[src/rtl/uart_rx_ctrl.sv]
// uart_rx_ctrl: shadowed receiver config with busy-safe apply, oversample divider and 4-deep receive FIFO.
module uart_rx_ctrl #(
    parameter int DIV_LO = 326,
    parameter int DIV_HI = 27,
    parameter int DEPTH  = 4
) (
    input  logic       clk,
    input  logic       rst,
    input  logic       cfg_wr,
    input  logic       cfg_dnum,
    input  logic       cfg_snum,
    input  logic       cfg_bd_rate,
    input  logic       cfg_par,
    input  logic       rx_busy,
    input  logic       rx_done,
    input  logic [7:0] rx_data,
    input  logic [2:0] rx_err,
    output logic       dnum,
    output logic       snum,
    output logic       bd_rate,
    output logic       par,
    output logic       os_tick,
    output logic       host_valid,
    input  logic       host_ready,
    output logic [7:0] host_data,
    output logic [2:0] host_err,
    output logic [2:0] fifo_count,
    output logic       ovr_flag,
    input  logic       ovr_clr
);
    typedef enum logic {APPLIED, PENDING} state_t;
    localparam logic [2:0] FULL = 3'(DEPTH);
    state_t      state_q, state_d;
    logic [3:0]  sh_q, sh_d, app_q, app_d, cfg_in;
    logic [8:0]  cnt_q, cnt_d, div_m1;
    logic [1:0]  wp_q, wp_d, rp_q, rp_d;
    logic [2:0]  count_q, count_d;
    logic        ovr_q, ovr_d, mark_q, mark_d;
    logic        apply, push, pop, drop;
    logic [10:0] mem_q [DEPTH];
    logic [10:0] mem_d [DEPTH];
    assign cfg_in = {cfg_dnum, cfg_snum, cfg_bd_rate, cfg_par};
    assign {dnum, snum, bd_rate, par} = app_q;
    assign div_m1 = app_q[1] ? 9'(DIV_HI - 1) : 9'(DIV_LO - 1);
    assign os_tick = cnt_q == div_m1;
    assign host_valid = count_q != 3'd0;
    assign host_data = host_valid ? mem_q[rp_q][7:0] : 8'd0;
    assign host_err = host_valid ? mem_q[rp_q][10:8] : 3'd0;
    assign fifo_count = count_q;
    assign ovr_flag = ovr_q;
    // A write that lands in the same cycle the receiver goes idle is the one applied.
    always_comb begin
        state_d = state_q;
        sh_d = cfg_wr ? cfg_in : sh_q;
        app_d = app_q;
        apply = 1'b0;
        if (state_q == APPLIED) begin
            if (cfg_wr && rx_busy) state_d = PENDING;
            else if (cfg_wr) begin
                app_d = cfg_in;
                apply = 1'b1;
            end
        end else if (!rx_busy) begin
            app_d = sh_d;
            apply = 1'b1;
            state_d = APPLIED;
        end
        cnt_d = (apply || os_tick) ? 9'd0 : cnt_q + 9'd1;
    end
    // When full, a same-cycle pop frees the head slot, which is exactly where wp points.
    always_comb begin
        pop = host_valid && host_ready;
        push = rx_done && (count_q != FULL || pop);
        drop = rx_done && !push;
        wp_d = wp_q + 2'(push);
        rp_d = rp_q + 2'(pop);
        count_d = count_q + 3'(push) - 3'(pop);
        ovr_d = drop ? 1'b1 : ovr_clr ? 1'b0 : ovr_q;
        mark_d = drop ? 1'b1 : push ? 1'b0 : mark_q;
        mem_d = mem_q;
        if (push) mem_d[wp_q] = {rx_err[2], rx_err[1] | mark_q, rx_err[0], rx_data};
    end
    always_ff @(posedge clk) begin
        if (!rst) begin
            state_q <= APPLIED;
            sh_q <= 4'd0;
            app_q <= 4'd0;
            cnt_q <= 9'd0;
            wp_q <= 2'd0;
            rp_q <= 2'd0;
            count_q <= 3'd0;
            ovr_q <= 1'b0;
            mark_q <= 1'b0;
        end else begin
            state_q <= state_d;
            sh_q <= sh_d;
            app_q <= app_d;
            cnt_q <= cnt_d;
            wp_q <= wp_d;
            rp_q <= rp_d;
            count_q <= count_d;
            ovr_q <= ovr_d;
            mark_q <= mark_d;
        end
    end
    always_ff @(posedge clk) mem_q <= mem_d;
endmodule

[config.mk]
export PLATFORM = asap7
export DESIGN_NAME = uart_rx_ctrl
export DESIGN_NICKNAME = d
export VERILOG_FILES = /design/src/rtl/uart_rx_ctrl.sv
export SDC_FILE = /design/constraint.sdc
export NUM_CORES = 1
export LEC_CHECK = 0
export BUFFER_PORTS_ARGS = -buffer_cell BUFx4_ASAP7_75t_R
export CAP_MARGIN = 0
export CORE_ASPECT_RATIO = 1.1
export CORE_MARGIN = 2
export CORE_UTILIZATION = 60
export CORNER = TC
export CTS_CLUSTER_DIAMETER = 30
export DETAILED_ROUTE_END_ITERATION = 7
export GPL_TIMING_DRIVEN = 0
export PLACE_DENSITY = 0.83
export SLEW_MARGIN = 20
export SYNTH_ARGS = -nofsm -noshare
export SYNTH_HDL_FRONTEND = slang
export SYNTH_SLANG_ARGS = --single-unit
[constraint.sdc]
# times in ps, capacitances in fF
create_clock -name clk -period 768 [get_ports clk]
set_clock_uncertainty 5 [all_clocks]
set_input_delay 115.2 -clock clk [delete_from_list [all_inputs] [get_ports clk]]
set_output_delay 115.2 -clock clk [all_outputs]
set_load 5 [all_outputs]
==> results.tsv, run 1 <==
stage	metric	value	unit
outcome	run status	finished, final reports clean	
power_and_ir_drop	combinational group share of total power	22.9	%
final_layout	post-route cell area	58.2	um^2
clock_tree	Num CTS Buffers	9	
global_route	first-pass GRT wire length	1590	um
floorplan	Die Wd	12.7	um
drt	post-DR vias/cell	6.87	
global_route	largest net degree at the start of global routing	13	
final_layout	FF/Latch Area	20.7	um^2
job	max cap viols	0	
synth	Synth cell types	29	
clock_tree	CTS sink cnt	71	
final_layout	final core occ	73.8	%
clock_tree	setup repair bufs after CTS	0	
power_and_ir_drop	post-layout total power	0.321	mW
final_layout	fillers	392	
synth	Post-Syn Instances	394	
global_route	Overall Global Routing Usage	7.05	%
synth	#FFs+latches synth	71	
synth	warnings from Yosys	1	
setup_path	Reg-to-Reg Start	cnt_q[1]$_SDFF_PP0_	
timing	final setup fails	0	
drt	drt initial violations	84	
place	Port Buffers	40	
clock_tree	root buffer cell	BUFx2	
worst_hold_path	Min-Delay Startpoint	app_q[0]$_SDFFE_PN0P_	
worst_hold_path	hold endpoint	app_q[0]$_SDFFE_PN0P_	
clock_tree	Worst-path clk slew	37	ps
drt	DRT Wirelength	984	um
drt	Final ANT Viol Nets	0	
floorplan	die footprint	172	um^2
place	DP HPWL	708	um
timing	Final Hold Viols	0	
global_route	vias in the first global route	3305	
power_and_ir_drop	Net Switching	0.0860	mW
clock_tree	worst skew pair latency	65	ps
setup_path	reg-to-reg endpoint	cnt_q[8]$_SDFF_PP0_	
clock_tree	CTS tree	done	
clock_tree	Clock Path Buffers	2	
final_layout	Layout area overhead	17.1	%
power_and_ir_drop	Flop pwr share	46.0	%
synth	syn nets	416	
setup_path	cell count of the worst reg-to-reg path	4	
setup_path	worst setup path category	reg -> out	
final_layout	share of post-route cells with drive strength above 1	36.9	%
setup_path	critical path startpoint category	flop	
drt	Avg WL per Cell	1.90	um
global_route	grt ovf	0	
timing	Min Hold Slack	46.3	ps
place	dpl cell area	55.7	um^2
timing	unrepaired setup endpoints after global routing	no	
timing	Slew headroom	77.7	%
setup_path	worst-path fanout max	10	
final_layout	Layout Nets	467	
place	routability cong.	0.580	
clock_tree	CTS resizes	0	
timing	fmax	2280	MHz
floorplan	area of the core	78.8	um^2
setup_path	crit end category	output pin	
timing	Max Slew Vio Count	0	
drt	# DRC	0	
power_and_ir_drop	Int Power	0.235	mW
power_and_ir_drop	Pwr Density	5520	nW/um^2
worst_hold_path	Hold Path Class	reg -> reg	
synth	register area share after synthesis	41.7	%
synth	Post-Syn Area per Cell	0.126	um^2
timing	Worst Tran Pin Value	71.5	ps
floorplan	Ports	43	
power_and_ir_drop	Max VDD drop	1850	uV
power_and_ir_drop	leakage power	53.3	nW
setup_path	Crit path required time	648	ps
drt	Pre-antenna DRT Iters	4	
floorplan	chip height	13.5	um
final_layout	diode count	0	
synth	area of the mapped netlist	49.7	um^2
worst_hold_path	hold path depth	1	
final_layout	Multi-input gate area	24.4	um^2
timing	Final Cycle Share	57.1	%
power_and_ir_drop	clock power share	31.1	%
setup_path	Reg2Reg Setup Slack	484	ps
floorplan	Core Rows	34	
power_and_ir_drop	switch share	26.8	%
clock_tree	CTS hold repair buffers	0	
setup_path	WP data arrival	318	ps
drt	Vias	3559	
clock_tree	H-Tree Level Count	3	
timing	setup TNS	0	ps
timing	minimum clock period	438	ps
floorplan	Initial Utilization	63.0	%
-- registers in the layout, indices dropped and copies added (netlist names), 2 cells and up --
register / count
app_q: 4
sh_q: 4
fifo_count: 3
mem_q: 44
wp_q: 2
rp_q: 2
cnt_q: 9
-- per-stage QoR --
| step | setup slack [ps] | std cells |
|---|---|---|
| 2_1_floorplan | 444 | 394 |
| 3_3_place_gp | 408 | 502 |
| 3_5_place_dp | 408 | 502 |
| 4_1_cts | 332 | 518 |
| 5_1_grt | 321 | 518 |
| 6_report | 330 | 518 |
-- cells by family after synthesis --
| kind of cell | Yosys count | share of synthesized area [%] |
|---|---|---|
| compound gates | 113 | 24.4 |
| buf+inv | 80 | 9.25 |
| flops | 71 | 41.7 |
| simple gates | 124 | 22.7 |
| xor+xnor | 6 | 1.94 |
-- worst max-delay path: stages (launching register included) --
cell      delay [ps]
DFFHQNx1          55
BUFx2             38
BUFx2             51
NAND2x1           13
OA211x2           37
OA21x2            25
BUFx4             30
-- placed cells by master, fill, tap and decap left out, types with 2 or more instances in the layout --
cell,count
DFFHQNx1,71
BUFx4f,3
AND3x1,38
BUFx24,3
AND5x1,4
NOR2x1,10
OA211x2,28
XOR2x2,4
NAND2x1,43
BUFx2,31
BUFx6f,2
OAI21x1,6
AND2x2,5
AOI21x1,5
INVx1,52
OR3x1,5
AND4x1,12
OR2x2,3
XNOR2x2,2
BUFx4,40
OAI22x1,4
BUFx3,3
OA21x2,36
AO21x1,31
-- routing by layer --
layer  share of wire, %  global-route usage (%)  up-vias  wire length, um
M7                    0                       0        -                0
M6                 0.20                       0        0                2
M5                  3.8                    2.39        3               37
M4                   10                    2.04       36              101
M3                   49                    14.7      207              483
M2                   37                    15.0     1872              360
M1                    -                       -     1441                -
-- power groups by stage --
stage | Clock, mW | Combinational (mW) | Sequential (mW)
after floorplan | 0 | 0.0586 | 0.152
after global placement | 0 | 0.0723 | 0.152
after detailed placement | 0 | 0.0732 | 0.153
after CTS | 0.0998 | 0.0737 | 0.148
after global routing | 0.103 | 0.0773 | 0.148
final | 0.0998 | 0.0735 | 0.148
-- Yosys cell counts, drive strengths merged --
library cell,instances,area (um^2)
AND2,5,0.437
AND3,38,3.32
AND4,13,1.34
AND5,4,0.467
AO21,31,2.71
AO211,1,0.233
AOI21,5,0.583
AOI211,1,0.175
BUF,28,2.32
DFFHQN,71,20.7
INV,52,2.27
NAND2,44,3.91
NOR2,10,0.875
OA21,36,3.67
OA211,28,3.27
OA31,1,0.219
OAI21,6,0.700
OAI22,4,0.583
OR2,3,0.262
OR3,5,0.437
OR4,1,0.102
OR5,1,0.117
XNOR2,2,0.321
XOR2,4,0.642
-- area by class of cell --
type,count,share of cell area [%]
multi-input cells,243,41.9
flip-flops and latches,71,35.6
repair buffers,40,7.02
clock buffers,15,4.06
plain buffers,28,3.98
inverters,52,3.91
well taps,68,3.41
clock inverters,1,0.125
-- worst max-delay path by stage --
stage | start | endpoint | slack [ps] | cells past startpoint
2_1_floorplan | rp_q[0]$_SDFF_PN0_ | host_data[3] | 444 | 5
3_3_place_gp | rp_q[0]$_SDFF_PN0_ | host_data[3] | 408 | 6
3_5_place_dp | rp_q[0]$_SDFF_PN0_ | host_data[3] | 408 | 6
4_1_cts | rp_q[0]$_SDFF_PN0_ | host_data[4] | 332 | 6
5_1_grt | rp_q[0]$_SDFF_PN0_ | host_data[4] | 321 | 6
6_report | rp_q[0]$_SDFF_PN0_ | host_data[3] | 330 | 6
Power figures use the tool's default switching activity.
==> run 2, diff against run 1 <==
Settings changed: CORE_UTILIZATION 60 to 53, PLACE_DENSITY 0.83 to 0.78.
Clock period 768 ps to 360 ps, I/O delays scaled along.
==> run 2 against run 1 <==
Register-to-register slack worse by 400 ps; worst hold slack got worse by 34 ps; critical path depth did not move; sequential share of layout area rose by 0.52 points; global-route usage is 0.46 points lower; die area grew 9.1%; via count down 0.39%.
==> results.tsv, run 2 (synthesis results as in run 1) <==
stage	metric	value	unit
setup_path	slowest stage cell, crit path	DFFHQNx1	
final_layout	max reg flops	44	
job	max cap viols	0	
clock_tree	CTS sink cnt	71	
timing	Max Slew Vio Count	0	
clock_tree	Clock Path Buffers	2	
setup_path	critical-path cell list	BUFx2, AND3x2, INVx1, BUFx3, OA21x2, BUFx4	
setup_path	crit end category	output pin	
place	pre-CTS WS	59.5	ps
clock_tree	Worst-path clk slew	35	ps
global_route	GR M3 Demand/Resource	13.2	%
drt	Vias	3545	
setup_path	reg-to-reg endpoint	cnt_q[8]$_SDFF_PP0_	
floorplan	Initial Utilization	54.5	%
final_layout	diode count	0	
setup_path	WP data arrival	287	ps
power_and_ir_drop	Max VDD drop	2720	uV
setup_path	Reg2Reg Setup Slack	83	ps
place	routability cong.	0.576	
worst_hold_path	hold endpoint	mem_q[33]$_DFFE_PP_	
setup_path	crit-path max cell delay	54	ps
timing	setup TNS	0	ps
floorplan	Ports	43	
floorplan	Core Rows	37	
drt	drt initial violations	129	
power_and_ir_drop	switch share	29.1	%
clock_tree	H-Tree Level Count	3	
global_route	M2 Resource Use GR	14.2	%
timing	Final Cycle Share	96.1	%
drt	Final ANT Viol Nets	0	
setup_path	cell count of the worst reg-to-reg path	4	
timing	Worst Tran Pin Value	72.9	ps
drt	# DRC	0	
power_and_ir_drop	clock power share	20.8	%
clock_tree	worst skew pair latency	62	ps
timing	Final Hold Viols	0	
setup_path	worst setup path category	reg -> out	
worst_hold_path	hold path depth	2	
clock_tree	Num CTS Buffers	9	
worst_hold_path	Hold Path Class	in -> reg	
setup_path	critical path startpoint category	flop	
power_and_ir_drop	Int Power	0.423	mW
power_and_ir_drop	post-layout total power	0.597	mW
power_and_ir_drop	leakage power	51.8	nW
worst_hold_path	Min-Delay Startpoint	rx_data[0]	
final_layout	Layout area overhead	15.4	%
global_route	grt ovf	0	
place	DP HPWL	705	um
floorplan	area of the core	91.2	um^2
global_route	largest net degree at the start of global routing	11	
global_route	vias in the first global route	3289	
final_layout	Layout Nets	467	
power_and_ir_drop	combinational group share of total power	26.5	%
global_route	M4 Resource Use GR	2.80	%
drt	Avg WL per Cell	1.89	um
drt	DRT Wirelength	989	um
clock_tree	CTS tree	done	
timing	Min Hold Slack	12.2	ps
final_layout	most common cell after layout, fill and taps aside	DFFHQNx1	
global_route	GRT Max-Usage Layer	M2	
power_and_ir_drop	Net Switching	0.174	mW
final_layout	Largest regs	mem_q: 44 flops, cnt_q: 9 flops	
global_route	Overall Global Routing Usage	6.59	%
global_route	first-pass GRT wire length	1590	um
timing	fmax	2890	MHz
floorplan	Die Wd	13.2	um
setup_path	Crit path required time	301	ps
final_layout	final core occ	62.9	%
drt	Pre-antenna DRT Iters	4	
final_layout	Largest Register	mem_q	
final_layout	share of post-route cells with drive strength above 1	37.0	%
floorplan	chip height	14.2	um
timing	minimum clock period	346	ps
clock_tree	root buffer cell	BUFx2	
floorplan	die footprint	187	um^2
outcome	run status	finished, final reports clean	
final_layout	commonest non-fill, non-tap cells in the layout	71 x DFFHQNx1, 52 x INVx1, 43 x NAND2x1	
timing	Slew headroom	77.2	%
power_and_ir_drop	Flop pwr share	52.7	%
timing	post-route setup slack	14.0	ps
drt	post-DR vias/cell	6.78	
place	Port Buffers	40	
timing	final setup fails	0	
setup_path	worst-path fanout max	10	
power_and_ir_drop	Pwr Density	10400	nW/um^2
setup_path	Reg-to-Reg Start	cnt_q[1]$_SDFF_PP0_	
[run 2: what timing repair did]
action,CTS,global route
pin swaps,0,0
hold buffers,0,0
endpoints found under the hold margin,0,0
resized for setup,5,5
setup buffers,0,0
setup endpoints to repair,11,11
[run 2: cell type report]
cell class / count / area (um^2)
fill: 492 / 33.8
multi-input combinational: 243 / 24.4
sequential: 71 / 20.7
timing repair buffer: 40 / 4.08
buffer: 28 / 2.51
inverter: 52 / 2.27
tap: 74 / 2.16
clock buffer: 15 / 1.22
[run 2: how the worst max path moves through the flow]
stage | start | endpoint | slack [ps]
floorplan | cnt_q[3]$_SDFF_PP0_ | cnt_q[8]$_SDFF_PP0_ | 90
global placement | rp_q[0]$_SDFF_PN0_ | host_data[7] | 61
detailed placement | rp_q[0]$_SDFF_PN0_ | host_data[5] | 59
CTS | fifo_count[1]$_SDFF_PN0_ | host_err[1] | 0.7
global route | fifo_count[0]$_SDFF_PN0_ | host_err[1] | -0.03
finish | fifo_count[0]$_SDFF_PN0_ | host_data[5] | 14
[run 2: stage by stage]
step | instances | cell area (um^2)
final | 523 | 57.3
after global routing | 523 | 57.3
after CTS | 523 | 57.2
after detailed placement | 508 | 55.9
after global placement | 508 | 55.9
after floorplan | 394 | 49.7
[run 2: worst max-delay path: cells and delay by family, from the launching register on]
kind / cells / cell delay (ps)
and+or+nand+nor: 1 / 36
buffers and inverters: 4 / 108
AOI/OAI and AO/OA: 1 / 23
DFF: 1 / 54
[run 2: layer usage]
metal  wire [um]  vias up
M7             0        -
M4            97       31
M3           478      178
M1             -     1440
M5            24        0
M2           389     1896
M6             0        0
[run 2: power by group through the flow]
| stage | Sequential [mW] | Combinational (mW) | Clock, mW |
|---|---|---|---|
| after floorplan | 0.323 | 0.125 | 0 |
| after global placement | 0.325 | 0.154 | 0 |
| after detailed placement | 0.325 | 0.156 | 0 |
| after CTS | 0.315 | 0.158 | 0.125 |
| after global routing | 0.317 | 0.166 | 0.134 |
| final | 0.315 | 0.158 | 0.124 |
==> run 3, diff against run 2 <==
--- a/config.mk
+++ b/config.mk
@@ -17,3 +17,3 @@
 export PLACE_DENSITY = 0.78
-export SLEW_MARGIN = 20
+export SLEW_MARGIN = 10
 export SYNTH_ARGS = -nofsm -noshare
==> constraint.sdc (replaced) <==
# times in ps, capacitances in fF
create_clock -name clk -period 360 [get_ports clk]
set_clock_uncertainty 5 [all_clocks]
set_input_delay 72 -clock clk [delete_from_list [all_inputs] [get_ports clk]]
set_output_delay 72 -clock clk [all_outputs]
set_load 5 [all_outputs]
==> run 3 against run 2 <==
Global-route usage unchanged; die area unchanged; critical path type unchanged; setup slack got worse by 4.7 ps; sequential power about the same; largest power group unchanged; maximum frequency decreased by 1.3%; final area increased by 1.9%; routed wire length increased by 1.2%; final cell count increased by 0.96%; clock power about the same; power increased by 0.92%; critical path depth unchanged; critical endpoint is now host_data[1].
==> results.tsv, run 3 (synthesis results as in run 1) <==
stage	metric	value	unit
outcome	run status	finished, final reports clean	
drt	Vias	3583	
clock_tree	CTS tree	done	
final_layout	post-route cell area	58.4	um^2
timing	Min Hold Slack	31.0	ps
final_layout	share of post-route cells with drive strength above 1	37.9	%
setup_path	worst setup path category	reg -> out	
drt	post-DR vias/cell	6.79	
setup_path	Crit path required time	283	ps
clock_tree	Clock Path Buffers	2	
final_layout	fillers	488	
final_layout	Layout area overhead	17.6	%
drt	M3 routed WL	492	um
place	pre-CTS WS	41.5	ps
global_route	vias in the first global route	3300	
setup_path	crit end category	output pin	
drt	M4 Wirelength	100	um
global_route	grt ovf	0	
place	routability cong.	0.576	
place	Port Buffers	40	
drt	drt initial violations	131	
final_layout	Largest Register	mem_q	
timing	Final Hold Viols	0	
clock_tree	Worst-path clk slew	34	ps
place	dpl cell area	55.9	um^2
floorplan	area of the core	91.2	um^2
floorplan	die footprint	187	um^2
final_layout	Largest regs	mem_q: 44 flops, cnt_q: 9 flops	
final_layout	most common cell after layout, fill and taps aside	DFFHQNx1	
clock_tree	Num CTS Buffers	9	
timing	final setup fails	0	
final_layout	commonest non-fill, non-tap cells in the layout	71 x DFFHQNx1, 51 x INVx1, 43 x NAND2x1	
power_and_ir_drop	post-layout total power	0.602	mW
setup_path	beginning of the critical path	rp_q[0]$_SDFF_PN0_	
final_layout	max reg flops	44	
timing	fmax	2850	MHz
timing	unrepaired setup endpoints after global routing	yes	
worst_hold_path	Hold Path Class	in -> reg	
timing	Final Cycle Share	97.4	%
global_route	first-pass GRT wire length	1590	um
timing	Slew headroom	77.0	%
setup_path	critical path startpoint category	flop	
worst_hold_path	Min-Delay Startpoint	rx_data[6]	
global_route	largest net degree at the start of global routing	11	
power_and_ir_drop	leakage power	54.4	nW
final_layout	final core occ	64.1	%
setup_path	WP data arrival	274	ps
clock_tree	root buffer cell	BUFx2	
job	max cap viols	0	
floorplan	Die Wd	13.2	um
timing	post-route setup slack	9.26	ps
clock_tree	H-Tree Level Count	3	
floorplan	Ports	43	
clock_tree	CTS sink cnt	71	
global_route	Overall Global Routing Usage	6.59	%
clock_tree	worst skew pair latency	63	ps
timing	minimum clock period	351	ps
timing	Max Slew Vio Count	0	
setup_path	worst-path fanout max	10	
drt	DRT Wirelength	1000	um
drt	Pre-antenna DRT Iters	4	
setup_path	Reg-to-Reg Start	cnt_q[1]$_SDFF_PP0_	
place	DP HPWL	705	um
drt	Avg WL per Cell	1.90	um
drt	# DRC	0	
final_layout	diode count	0	
drt	DRT M2 WL	386	um
power_and_ir_drop	Pwr Density	10300	nW/um^2
power_and_ir_drop	Max VDD drop	2720	uV
clock_tree	CTS hold repair buffers	0	
floorplan	chip height	14.2	um
floorplan	Initial Utilization	54.5	%
floorplan	Core Rows	37	
final_layout	Layout Nets	472	
drt	Final ANT Viol Nets	0	
timing	Worst Tran Pin Value	73.6	ps
==> run 3: changes by cell type in the layout (fill, tap and decap cells not counted), sizes merged <==
cell	before	now
BUF	83	88
==> run 3: layout make-up <==
| class | count | area, um^2 | share of cell area (%) |
|---|---|---|---|
| clock buffer | 15 | 1.22 | 2.10 |
| multi-input combinational | 243 | 24.4 | 41.8 |
| buffer | 28 | 3.03 | 5.19 |
| inverter | 52 | 2.29 | 3.92 |
| tap | 74 | 2.16 | 3.69 |
| timing repair buffer | 45 | 4.62 | 7.91 |
| sequential | 71 | 20.7 | 35.4 |
==> run 3: final timing paths <==
path                            to  slack [ps]  cells past startpoint
max                   host_data[1]           9                      6
min            mem_q[39]$_DFFE_PP_          31                      2
max reg2reg    cnt_q[8]$_SDFF_PP0_          83                      4
min reg2reg  app_q[0]$_SDFFE_PN0P_          47                      1
==> run 3: critical path: stages (launching register included) <==
cell      delay (ps)
DFFHQNx1          59
BUFx6f            26
BUFx12f           23
NAND2x1            9
OA211x2           36
OA21x2            24
BUFx4             30
==> run 3: per-layer routing <==
metal	track usage (%)	up-vias	share of wire, %
M1	-	1450	-
M2	14.1	1921	39
M3	13.2	184	49
M4	2.80	28	10
M5	1.97	0	2.2
M6	0	0	0
M7	0	-	0
==> run 3: what timing repair did <==
action                                  4_1_cts  5_1_grt
setup buffers                                 0        5
endpoints found under the setup margin       12       12
gates resized for setup                      17       12
pin swaps                                     0        1
==> run 3: through the flow <==
stage / TNS (ps) / instances
global placement: 0 / 508
CTS: 0 / 523
finish: 0 / 528
global route: -5.93 / 528
floorplan: 0 / 394
detailed placement: 0 / 508
==> run 3: power by group <==
part           internal [mW]  switching (mW)  total [mW]
Sequential             0.294          0.0213       0.315
Clock                 0.0481          0.0760       0.124
Combinational         0.0852          0.0781       0.163
